--- src/rtl/lsu_pkg.sv ---
// Shared funct3 encodings, FSM state type and request legality check for the load/store unit.
// Comb-only helpers; no latency and no flow control live here.
package lsu_pkg;

    localparam logic [2:0] F3_B  = 3'b000;
    localparam logic [2:0] F3_H  = 3'b001;
    localparam logic [2:0] F3_W  = 3'b010;
    localparam logic [2:0] F3_BU = 3'b100;
    localparam logic [2:0] F3_HU = 3'b101;

    typedef enum logic [1:0] {
        ST_IDLE   = 2'd0,
        ST_ACCESS = 2'd1,
        ST_WRITE  = 2'd2,
        ST_DONE   = 2'd3
    } lsu_state_e;

    // Illegal encodings and misaligned halfword/word addresses both end as an error response.
    function automatic logic req_err(input logic we, input logic [2:0] f3, input logic [1:0] off);
        logic illegal;
        logic misaligned;
        if (we) begin
            illegal = f3[2] || (f3 == 3'b011);
        end else begin
            illegal = (f3 == 3'b011) || (f3 == 3'b110) || (f3 == 3'b111);
        end
        misaligned = ((f3[1:0] == 2'b01) && off[0]) || ((f3[1:0] == 2'b10) && (off != 2'b00));
        return illegal || misaligned;
    endfunction

endpackage

--- src/rtl/lsu_align.sv ---
// Lane extraction/extension for loads and lane merge for sub-word stores.
// Purely combinational: zero latency, no backpressure.
module lsu_align
    import lsu_pkg::*;
(
    input  logic [31:0] i_rdata,
    input  logic [1:0]  i_off,
    input  logic [2:0]  i_funct3,
    input  logic [31:0] i_wdata,
    output logic [31:0] o_load,
    output logic [31:0] o_merge
);

    logic [7:0]  byte_v;
    logic [15:0] half_v;

    always_comb begin
        case (i_off)
            2'd0:    byte_v = i_rdata[7:0];
            2'd1:    byte_v = i_rdata[15:8];
            2'd2:    byte_v = i_rdata[23:16];
            default: byte_v = i_rdata[31:24];
        endcase
        half_v = i_off[1] ? i_rdata[31:16] : i_rdata[15:0];

        case (i_funct3)
            F3_B:    o_load = {{24{byte_v[7]}}, byte_v};
            F3_BU:   o_load = {24'h0, byte_v};
            F3_H:    o_load = {{16{half_v[15]}}, half_v};
            F3_HU:   o_load = {16'h0, half_v};
            default: o_load = i_rdata;
        endcase
    end

    // Only the addressed lane is replaced; every other byte of the old word passes through.
    always_comb begin
        o_merge = i_rdata;
        case (i_funct3)
            F3_B: begin
                case (i_off)
                    2'd0:    o_merge[7:0]   = i_wdata[7:0];
                    2'd1:    o_merge[15:8]  = i_wdata[7:0];
                    2'd2:    o_merge[23:16] = i_wdata[7:0];
                    default: o_merge[31:24] = i_wdata[7:0];
                endcase
            end
            F3_H: begin
                if (i_off[1]) begin
                    o_merge[31:16] = i_wdata[15:0];
                end else begin
                    o_merge[15:0] = i_wdata[15:0];
                end
            end
            default: o_merge = i_wdata;
        endcase
    end

endmodule

--- src/rtl/lsu_ctrl.sv ---
// Load/store control: one request at a time, RMW for SB/SH since memory has no byte enables.
// Response 1 (err) / 2 (load, SW) / 3 (SB/SH) cycles after accept; ready only in IDLE, no rsp backpressure.
module lsu_ctrl
    import lsu_pkg::*;
(
    input  logic        i_clk,
    input  logic        i_reset,
    input  logic        i_req_valid,
    output logic        o_req_ready,
    input  logic        i_req_we,
    input  logic [2:0]  i_req_funct3,
    input  logic [31:0] i_req_addr,
    input  logic [31:0] i_req_wdata,
    output logic        o_rsp_valid,
    output logic [31:0] o_rsp_rdata,
    output logic        o_rsp_err,
    output logic [31:0] o_mem_addr,
    output logic [31:0] o_mem_wdata,
    output logic        o_mem_wren,
    input  logic [31:0] i_mem_rdata
);

    lsu_state_e  state_q, state_d;
    logic        we_q, we_d;
    logic [2:0]  f3_q, f3_d;
    logic [31:0] addr_q, addr_d;
    logic [31:0] wdata_q, wdata_d;
    logic        err_q, err_d;
    logic [31:0] data_q, data_d;

    logic [31:0] load_v;
    logic [31:0] merge_v;

    lsu_align u_align (
        .i_rdata  (i_mem_rdata),
        .i_off    (addr_q[1:0]),
        .i_funct3 (f3_q),
        .i_wdata  (wdata_q),
        .o_load   (load_v),
        .o_merge  (merge_v)
    );

    always_comb begin
        state_d = state_q;
        we_d    = we_q;
        f3_d    = f3_q;
        addr_d  = addr_q;
        wdata_d = wdata_q;
        err_d   = err_q;
        data_d  = data_q;
        case (state_q)
            ST_IDLE: begin
                if (i_req_valid) begin
                    we_d    = i_req_we;
                    f3_d    = i_req_funct3;
                    addr_d  = i_req_addr;
                    wdata_d = i_req_wdata;
                    data_d  = 32'h0;
                    err_d   = req_err(i_req_we, i_req_funct3, i_req_addr[1:0]);
                    state_d = err_d ? ST_DONE : ST_ACCESS;
                end
            end
            ST_ACCESS: begin
                if (we_q && (f3_q == F3_W)) begin
                    state_d = ST_DONE;
                end else if (we_q) begin
                    data_d  = merge_v;
                    state_d = ST_WRITE;
                end else begin
                    data_d  = load_v;
                    state_d = ST_DONE;
                end
            end
            ST_WRITE: state_d = ST_DONE;
            default: begin
                err_d   = 1'b0;
                state_d = ST_IDLE;
            end
        endcase
    end

    always_ff @(posedge i_clk) begin
        if (i_reset) begin
            state_q <= ST_IDLE;
            we_q    <= 1'b0;
            f3_q    <= 3'h0;
            addr_q  <= 32'h0;
            wdata_q <= 32'h0;
            err_q   <= 1'b0;
            data_q  <= 32'h0;
        end else begin
            state_q <= state_d;
            we_q    <= we_d;
            f3_q    <= f3_d;
            addr_q  <= addr_d;
            wdata_q <= wdata_d;
            err_q   <= err_d;
            data_q  <= data_d;
        end
    end

    logic access_sw;
    logic in_mem;
    assign access_sw = (state_q == ST_ACCESS) && we_q && (f3_q == F3_W);
    assign in_mem    = (state_q == ST_ACCESS) || (state_q == ST_WRITE);

    assign o_req_ready = (state_q == ST_IDLE);
    assign o_mem_addr  = in_mem ? {addr_q[31:2], 2'b00} : 32'h0;
    assign o_mem_wdata = access_sw ? wdata_q : ((state_q == ST_WRITE) ? data_q : 32'h0);
    // Gated by i_reset so a pending RMW write cannot land in the reset cycle.
    assign o_mem_wren  = !i_reset && (access_sw || (state_q == ST_WRITE));
    assign o_rsp_valid = (state_q == ST_DONE);
    assign o_rsp_err   = (state_q == ST_DONE) && err_q;
    assign o_rsp_rdata = ((state_q == ST_DONE) && !err_q && !we_q) ? data_q : 32'h0;

endmodule

--- config.mk ---
export PLATFORM = asap7
export DESIGN_NAME = lsu_ctrl
export DESIGN_NICKNAME = d
export VERILOG_FILES = /design/src/rtl/lsu_pkg.sv /design/src/rtl/lsu_align.sv /design/src/rtl/lsu_ctrl.sv
export SDC_FILE = /design/constraint.sdc
export NUM_CORES = 1
export LEC_CHECK = 0
export ABC_AREA = 1
export BUFFER_PORTS_ARGS = -buffer_cell BUFx2_ASAP7_75t_R
export CELL_PAD_IN_SITES_DETAIL_PLACEMENT = 0
export CELL_PAD_IN_SITES_GLOBAL_PLACEMENT = 1
export CORE_MARGIN = 2
export CORE_UTILIZATION = 46
export CORNER = BC
export CTS_CLUSTER_SIZE = 30
export DETAILED_ROUTE_END_ITERATION = 6
export HOLD_SLACK_MARGIN = 15.0
export PLACE_DENSITY = 0.86
export SLEW_MARGIN = 10
export SYNTH_ARGS = -nofsm -noshare
export SYNTH_HDL_FRONTEND = slang
export SYNTH_SLANG_ARGS = --single-unit
--- constraint.sdc ---
# times in ps, capacitances in fF
create_clock -name i_clk -period 370 [get_ports i_clk]
set_input_delay 18.5 -clock i_clk [delete_from_list [all_inputs] [get_ports i_clk]]
set_output_delay 18.5 -clock i_clk [all_outputs]
set_load 3 [all_outputs]
==> results of run 1 <==
worst min-delay path: stages:
cell and delay [ps]:
BUFx2 11, BUFx3 34, AOI21x1 12
registers in the layout, summed over array words and instances, names as in the netlist:
| name | cells |
|---|---|
| data_q | 32 |
| we_q | 1 |
| f3_q | 3 |
| addr_q | 32 |
| wdata_q | 32 |
| state_q | 2 |
| err_q | 1 |
power breakdown:
part | total, mW | switching, mW | internal [mW] | leakage [nW]
Sequential | 0.545 | 0.0399 | 0.505 | 16.8
Combinational | 0.781 | 0.481 | 0.300 | 69.2
Clock | 0.299 | 0.168 | 0.131 | 1.86
Total | 1.62 | 0.689 | 0.935 | 87.8
worst paths after layout:
check                           from                      end  slack, ps
max          state_q[1]$_SDFFE_PP0P_          o_mem_wdata[13]         36
min                          i_reset   data_q[0]$_SDFFE_PP0P_         15
min reg2reg       err_q$_SDFFE_PP0P_       err_q$_SDFFE_PP0P_         48
max reg2reg   addr_q[1]$_SDFFE_PP0P_  data_q[17]$_SDFFE_PP0P_         67
cells in the final DEF, fill, tap and decap left out:
cell          count
BUFx12            1
AND3x1            4
TIELOx1           2
OA211x2          67
INVx6             1
OA21x2            1
AOI21x1         127
BUFx24            1
BUFx4f            1
OAI21x1          62
AOI22x1           4
INVx5             2
OAI22x1           7
BUFx2           376
OR4x1            70
INVx8             1
NOR2x1           75
AOI211x1          1
AO32x1           32
AND2x2           43
BUFx4             9
DFFHQNx1        102
INVx2             3
NOR2x2            1
NAND2x1         115
BUFx6f            3
BUFx3            22
OR2x2             1
AO221x1           1
NAND3x1          11
INVx1           143
CKINVDCx5p33      1
DFFHQNx2          1
AO21x1          104
kinds of logic after synthesis:
logic type             synth area share (%)
buffers and inverters                  12.1
DFF                                    25.2
other                                0.0367
AOI/OAI and AO/OA                      37.6
and+or+nand+nor                        25.1
timing repair:
action | CTS | global route
endpoints found under the hold margin | 102 | 0
hold buffers | 176 | 0
gates resized for setup | 0 | 0
layer usage:
layer  share of wire (%)  global-route usage, %  wire length (um)  vias to the layer above
M1                     -                      -                 -                     4316
M4                    12                   3.77               443                      155
M3                    48                   22.1              1810                      863
M5                   4.9                   3.39               182                        0
M7                     0                      0                 0                        -
M6                     0                      0                 0                        0
M2                    35                   23.1              1310                     6015
area by class of cell:
cell class	count	area [um2]
Inverter	147	6.53
Timing Repair Buffer	401	29.8
Clock inverter	4	0.685
Sequential cell	103	30.0
Tie cell	2	0.0875
Clock buffer	12	1.71
Fill cell	1468	104
Tap cell	116	3.38
Multi-Input combinational cell	726	74.6
==> results.json, run 1 <==
{
  "hold_depth": 3,
  "ant_nets": 0,
  "ios": 203,
  "arrival_ps": 315,
  "max-slew-margin-rel_pct": 45.9,
  "fin_tns_setup_ps": 0,
  "status": "completed",
  "timing.final.ws_setup_ps": 36.4,
  "drc": 0,
  "vias": 11300,
  "reg2reg_depth": 7,
  "ys_top_cells_by_count": "INVx1 (144), AOI21x1 (127), NAND2x1 (115)",
  "startpoint_type": "flop",
  "overflow": 0,
  "cellPowerDensity_mw_per_mm2": 11100,
  "firstDrtPassIters": 4,
  "grt_max_degree": 76,
  "max_stage_delay_ps": 59,
  "synthFlopType": "DFFHQNx1",
  "hold_violations": 0,
  "finalNetCount": 1493,
  "synthTopCellsByArea": "DFFHQNx1 (25%), AOI21x1 (12%), NAND2x1 (8.5%)",
  "syn_area_um2": 119,
  "worstSetupPathType": "reg2out",
  "totalWireLength_mm": 3.75,
  "cp.depth": 5,
  "initial_utilization_pct": 47.6,
  "gp_congestion": 0.587,
  "finClkSkew_ps": 5.12,
  "p_leak_nw": 87.8,
  "cp_cell_sequence": "INVx2 -> NAND2x1 -> INVx1 -> AO32x1 -> BUFx2",
  "synth_top_area_share_pct": 25.2,
  "cp_data_required_time_ps": 352,
  "synth.distinct_cells": 26,
  "hold_ws_ps": 15.4,
  "die_w_um": 20.1,
  "p_total_mw": 1.62,
  "synthCells": 1082,
  "post-place-cells": 1319,
  "grt_first_pass_wirelength_mm": 5.68,
  "area_growth_pct": 23.3,
  "cp_slowest_cell": "INVx1",
  "drive_gt1_share_pct": 38.4,
  "avgSynthCellArea_um2": 0.110,
  "synth_top_area_cell": "DFFHQNx1",
  "numPortBuffers": 200,
  "yosysSeqAreaShare_pct": 25.2,
  "maxCapViolCount": 0,
  "rsz0062_at_grt": "false",
  "wl_per_cell_um": 2.48,
  "ctsRootBufferMaster": "BUFx4",
  "numCtsBuffers": 9,
  "max_freq_mhz": 3000,
  "finalInstanceArea_um2": 147,
  "finalNonFillerCells": 1511,
  "cts_tree": "built",
  "via_per_inst": 7.51,
  "synth-seq-cells": 103,
  "crit_family": "buffers and inverters",
  "cts_buffer_depth": 2,
  "period_share_pct": 90.2,
  "place_area_um2": 132,
  "drt_iter0_drc": 337,
  "critPathBufInv": 3,
  "htreeDepth": 3,
  "cts.sinks": 103,
  "period_minus_slack_ps": 334,
  "clkTransAtPathRegs_ps": 25,
  "vdd_drop_max_v": 0.00461,
  "clk_latency_ps": 53,
  "crit_path_end_kind": "output pin",
  "die_area_um2": 403,
  "pre_cts_slack_ps": 61.3,
  "synthArstFlopShare_pct": 0,
  "post_cts.repair.setup_buffers": 0,
  "grt_usage_pct": 10.8,
  "rows": 58,
  "final_max_slew_viol_count": 0,
  "chipHeight_um": 20.1,
  "yosysMostFrequentCell": "INVx1",
  "worst_pin_slew_ps": 173,
  "setup_viol": 0,
  "synth.yosys.warnings": 1,
  "first_global_vias": 10300,
  "utilization_pct": 58.6,
  "critPathMaxFanout": 33,
  "coreArea_um2": 250,
  "dp_hpwl_mm": 2.67,
  "holdCritPathClass": "in2reg",
  "num_antenna_cells": 0
}
Power figures use the tool's default switching activity.
==> run 2, diff against run 1 <==
Settings changed: PLACE_DENSITY 0.86 to not set, PLACE_DENSITY_LB_ADDON set to 0.1.
==> results.json, run 2 (synthesis gave the netlist of run 1 again) <==
{
  "period_minus_slack_ps": 327,
  "cts.sinks": 103,
  "final_common_cell": "BUFx2",
  "critPathMaxFanout": 33,
  "finalNetCount": 1495,
  "maxCapViolCount": 0,
  "final_max_slew_viol_count": 0,
  "period_share_pct": 88.3,
  "whs_endpoint": "data_q[15]$_SDFFE_PP0P_",
  "multiInputGateArea_um2": 74.6,
  "arrival_ps": 308,
  "drt_iter0_drc": 254,
  "drive_gt1_share_pct": 38.4,
  "via_per_inst": 7.52,
  "dp_hpwl_mm": 2.71,
  "ios": 203,
  "ant_nets": 0,
  "place_area_um2": 132,
  "clkTransAtPathRegs_ps": 25,
  "reg2reg_depth": 7,
  "p_leak_nw": 87.6,
  "grt_max_degree": 70,
  "grtUsagem2_pct": 25.3,
  "drc": 0,
  "firstDrtPassIters": 4,
  "max_freq_mhz": 3060,
  "holdCritPathClass": "in2reg",
  "hold_depth": 6,
  "hold_ws_ps": 17.2,
  "post-place-cells": 1319,
  "ctsResizeCount": 0,
  "grt.busiest_layer": "M2",
  "startpoint_type": "flop",
  "worst_pin_slew_ps": 163,
  "hold_violations": 0,
  "num_antenna_cells": 0,
  "gp_congestion": 0.602,
  "rr_endpoint": "data_q[18]$_SDFFE_PP0P_",
  "htreeDepth": 3,
  "finalNonFillerCells": 1513,
  "die_w_um": 20.1,
  "wl_per_cell_um": 2.56,
  "first_global_vias": 10100,
  "vdd_drop_max_v": 0.00395,
  "finalInstanceArea_um2": 147,
  "rows": 58,
  "regArea_um2": 30.0,
  "grt_usage_pct": 11.1,
  "totalWireLength_mm": 3.87,
  "die_area_um2": 403,
  "max-slew-margin-rel_pct": 49.0,
  "finClkSkew_ps": 5.02,
  "cts_tree": "built",
  "rsz0062_at_grt": "false",
  "layout_common_cells": "BUFx2 (379), INVx1 (143), AOI21x1 (127), NAND2x1 (115), AO21x1 (104)",
  "worstHoldStart": "i_mem_rdata[15]",
  "clk_latency_ps": 53,
  "reg.largest.list": "addr_q: 32 flops, data_q: 32 flops, wdata_q: 32 flops",
  "setup_viol": 0,
  "fin_tns_setup_ps": 0,
  "crit_path_end_kind": "output pin",
  "cts_buffer_depth": 2,
  "crit-reg2reg-launch": "addr_q[1]$_SDFFE_PP0P_",
  "post_cts.repair.setup_buffers": 0,
  "m3_usage_pct": 21.9,
  "worstSetupPathType": "reg2out",
  "ctsRootBufferMaster": "BUFx4",
  "overflow": 0,
  "nFillCells": 1489,
  "cellPowerDensity_mw_per_mm2": 11000,
  "coreArea_um2": 250,
  "initial_utilization_pct": 47.6,
  "grt_first_pass_wirelength_mm": 5.82,
  "cp_data_required_time_ps": 352,
  "numPortBuffers": 200,
  "vias": 11400,
  "area_growth_pct": 23.7,
  "status": "completed",
  "ff2ff_setup_slack_ps": 66,
  "chipHeight_um": 20.1,
  "use_m4_pct": 4.13,
  "numCtsBuffers": 9
}
-- run 2: cell types whose count changed in the layout (fill, tap and decap cells not counted), sizes merged --
cell	previous run	this run
BUF	413	415
CKINVDC	1	3
INV	150	148
-- run 2: worst max-delay path, cell delays in order, from the launching register on --
cell and delay (ps):
DFFHQNx1 56, INVx2 38, NAND2x1 24, INVx1 61
AO32x1 48, BUFx2 18
-- run 2: timing repair --
item	4_1_cts	5_1_grt
hold buffers	178	0
endpoints found under the setup margin	0	0
hold endpoints to repair	101	0
-- run 2: through the flow --
step                      worst slack [ps]  util (%)  total power [mW]
after floorplan                        147         -              1.19
after global placement                86.1      52.5              1.30
after detailed placement              81.3      52.5              1.30
after CTS                             44.3      58.8              1.62
after global routing                  31.9      58.8              1.67
final                                 43.2      58.8              1.62
-- run 2: how the worst max path moves through the flow --
stage	from	to	slack [ps]	cells after the start
after CTS	state_q[1]$_SDFFE_PP0P_	o_mem_wdata[12]	44	5
after floorplan	addr_q[0]$_SDFFE_PP0P_	data_q[16]$_SDFFE_PP0P_	147	8
after global routing	state_q[1]$_SDFFE_PP0P_	o_mem_wdata[12]	32	5
after detailed placement	addr_q[1]$_SDFFE_PP0P_	data_q[18]$_SDFFE_PP0P_	81	7
after global placement	addr_q[1]$_SDFFE_PP0P_	data_q[14]$_SDFFE_PP0P_	86	8
final	state_q[1]$_SDFFE_PP0P_	o_mem_wdata[15]	43	5
-- run 2: report_power, final --
| part | leakage [nW] | internal, mW | total [mW] | switching, mW |
|---|---|---|---|---|
| combinational | 69.1 | 0.305 | 0.787 | 0.482 |
| clock | 1.70 | 0.117 | 0.288 | 0.171 |
| sequential | 16.8 | 0.505 | 0.548 | 0.0430 |
-- run 2: layout make-up --
cell class                 instances  share of cell area, %
tie                                2                 0.0594
tap                              116                   2.30
multi-input combinational        726                   50.7
sequential                       103                   20.4
clock buffer                      12                   1.05
timing repair buffer             403                   20.3
clock inverter                     4                  0.773
inverter                         147                   4.44
-- run 2: per-layer routing --
layer  wire (um)  share of wire (%)
M3          1820                 47
M7             0                  0
M4           450                 12
M6             0                  0
M5           137                3.5
M2          1460                 38
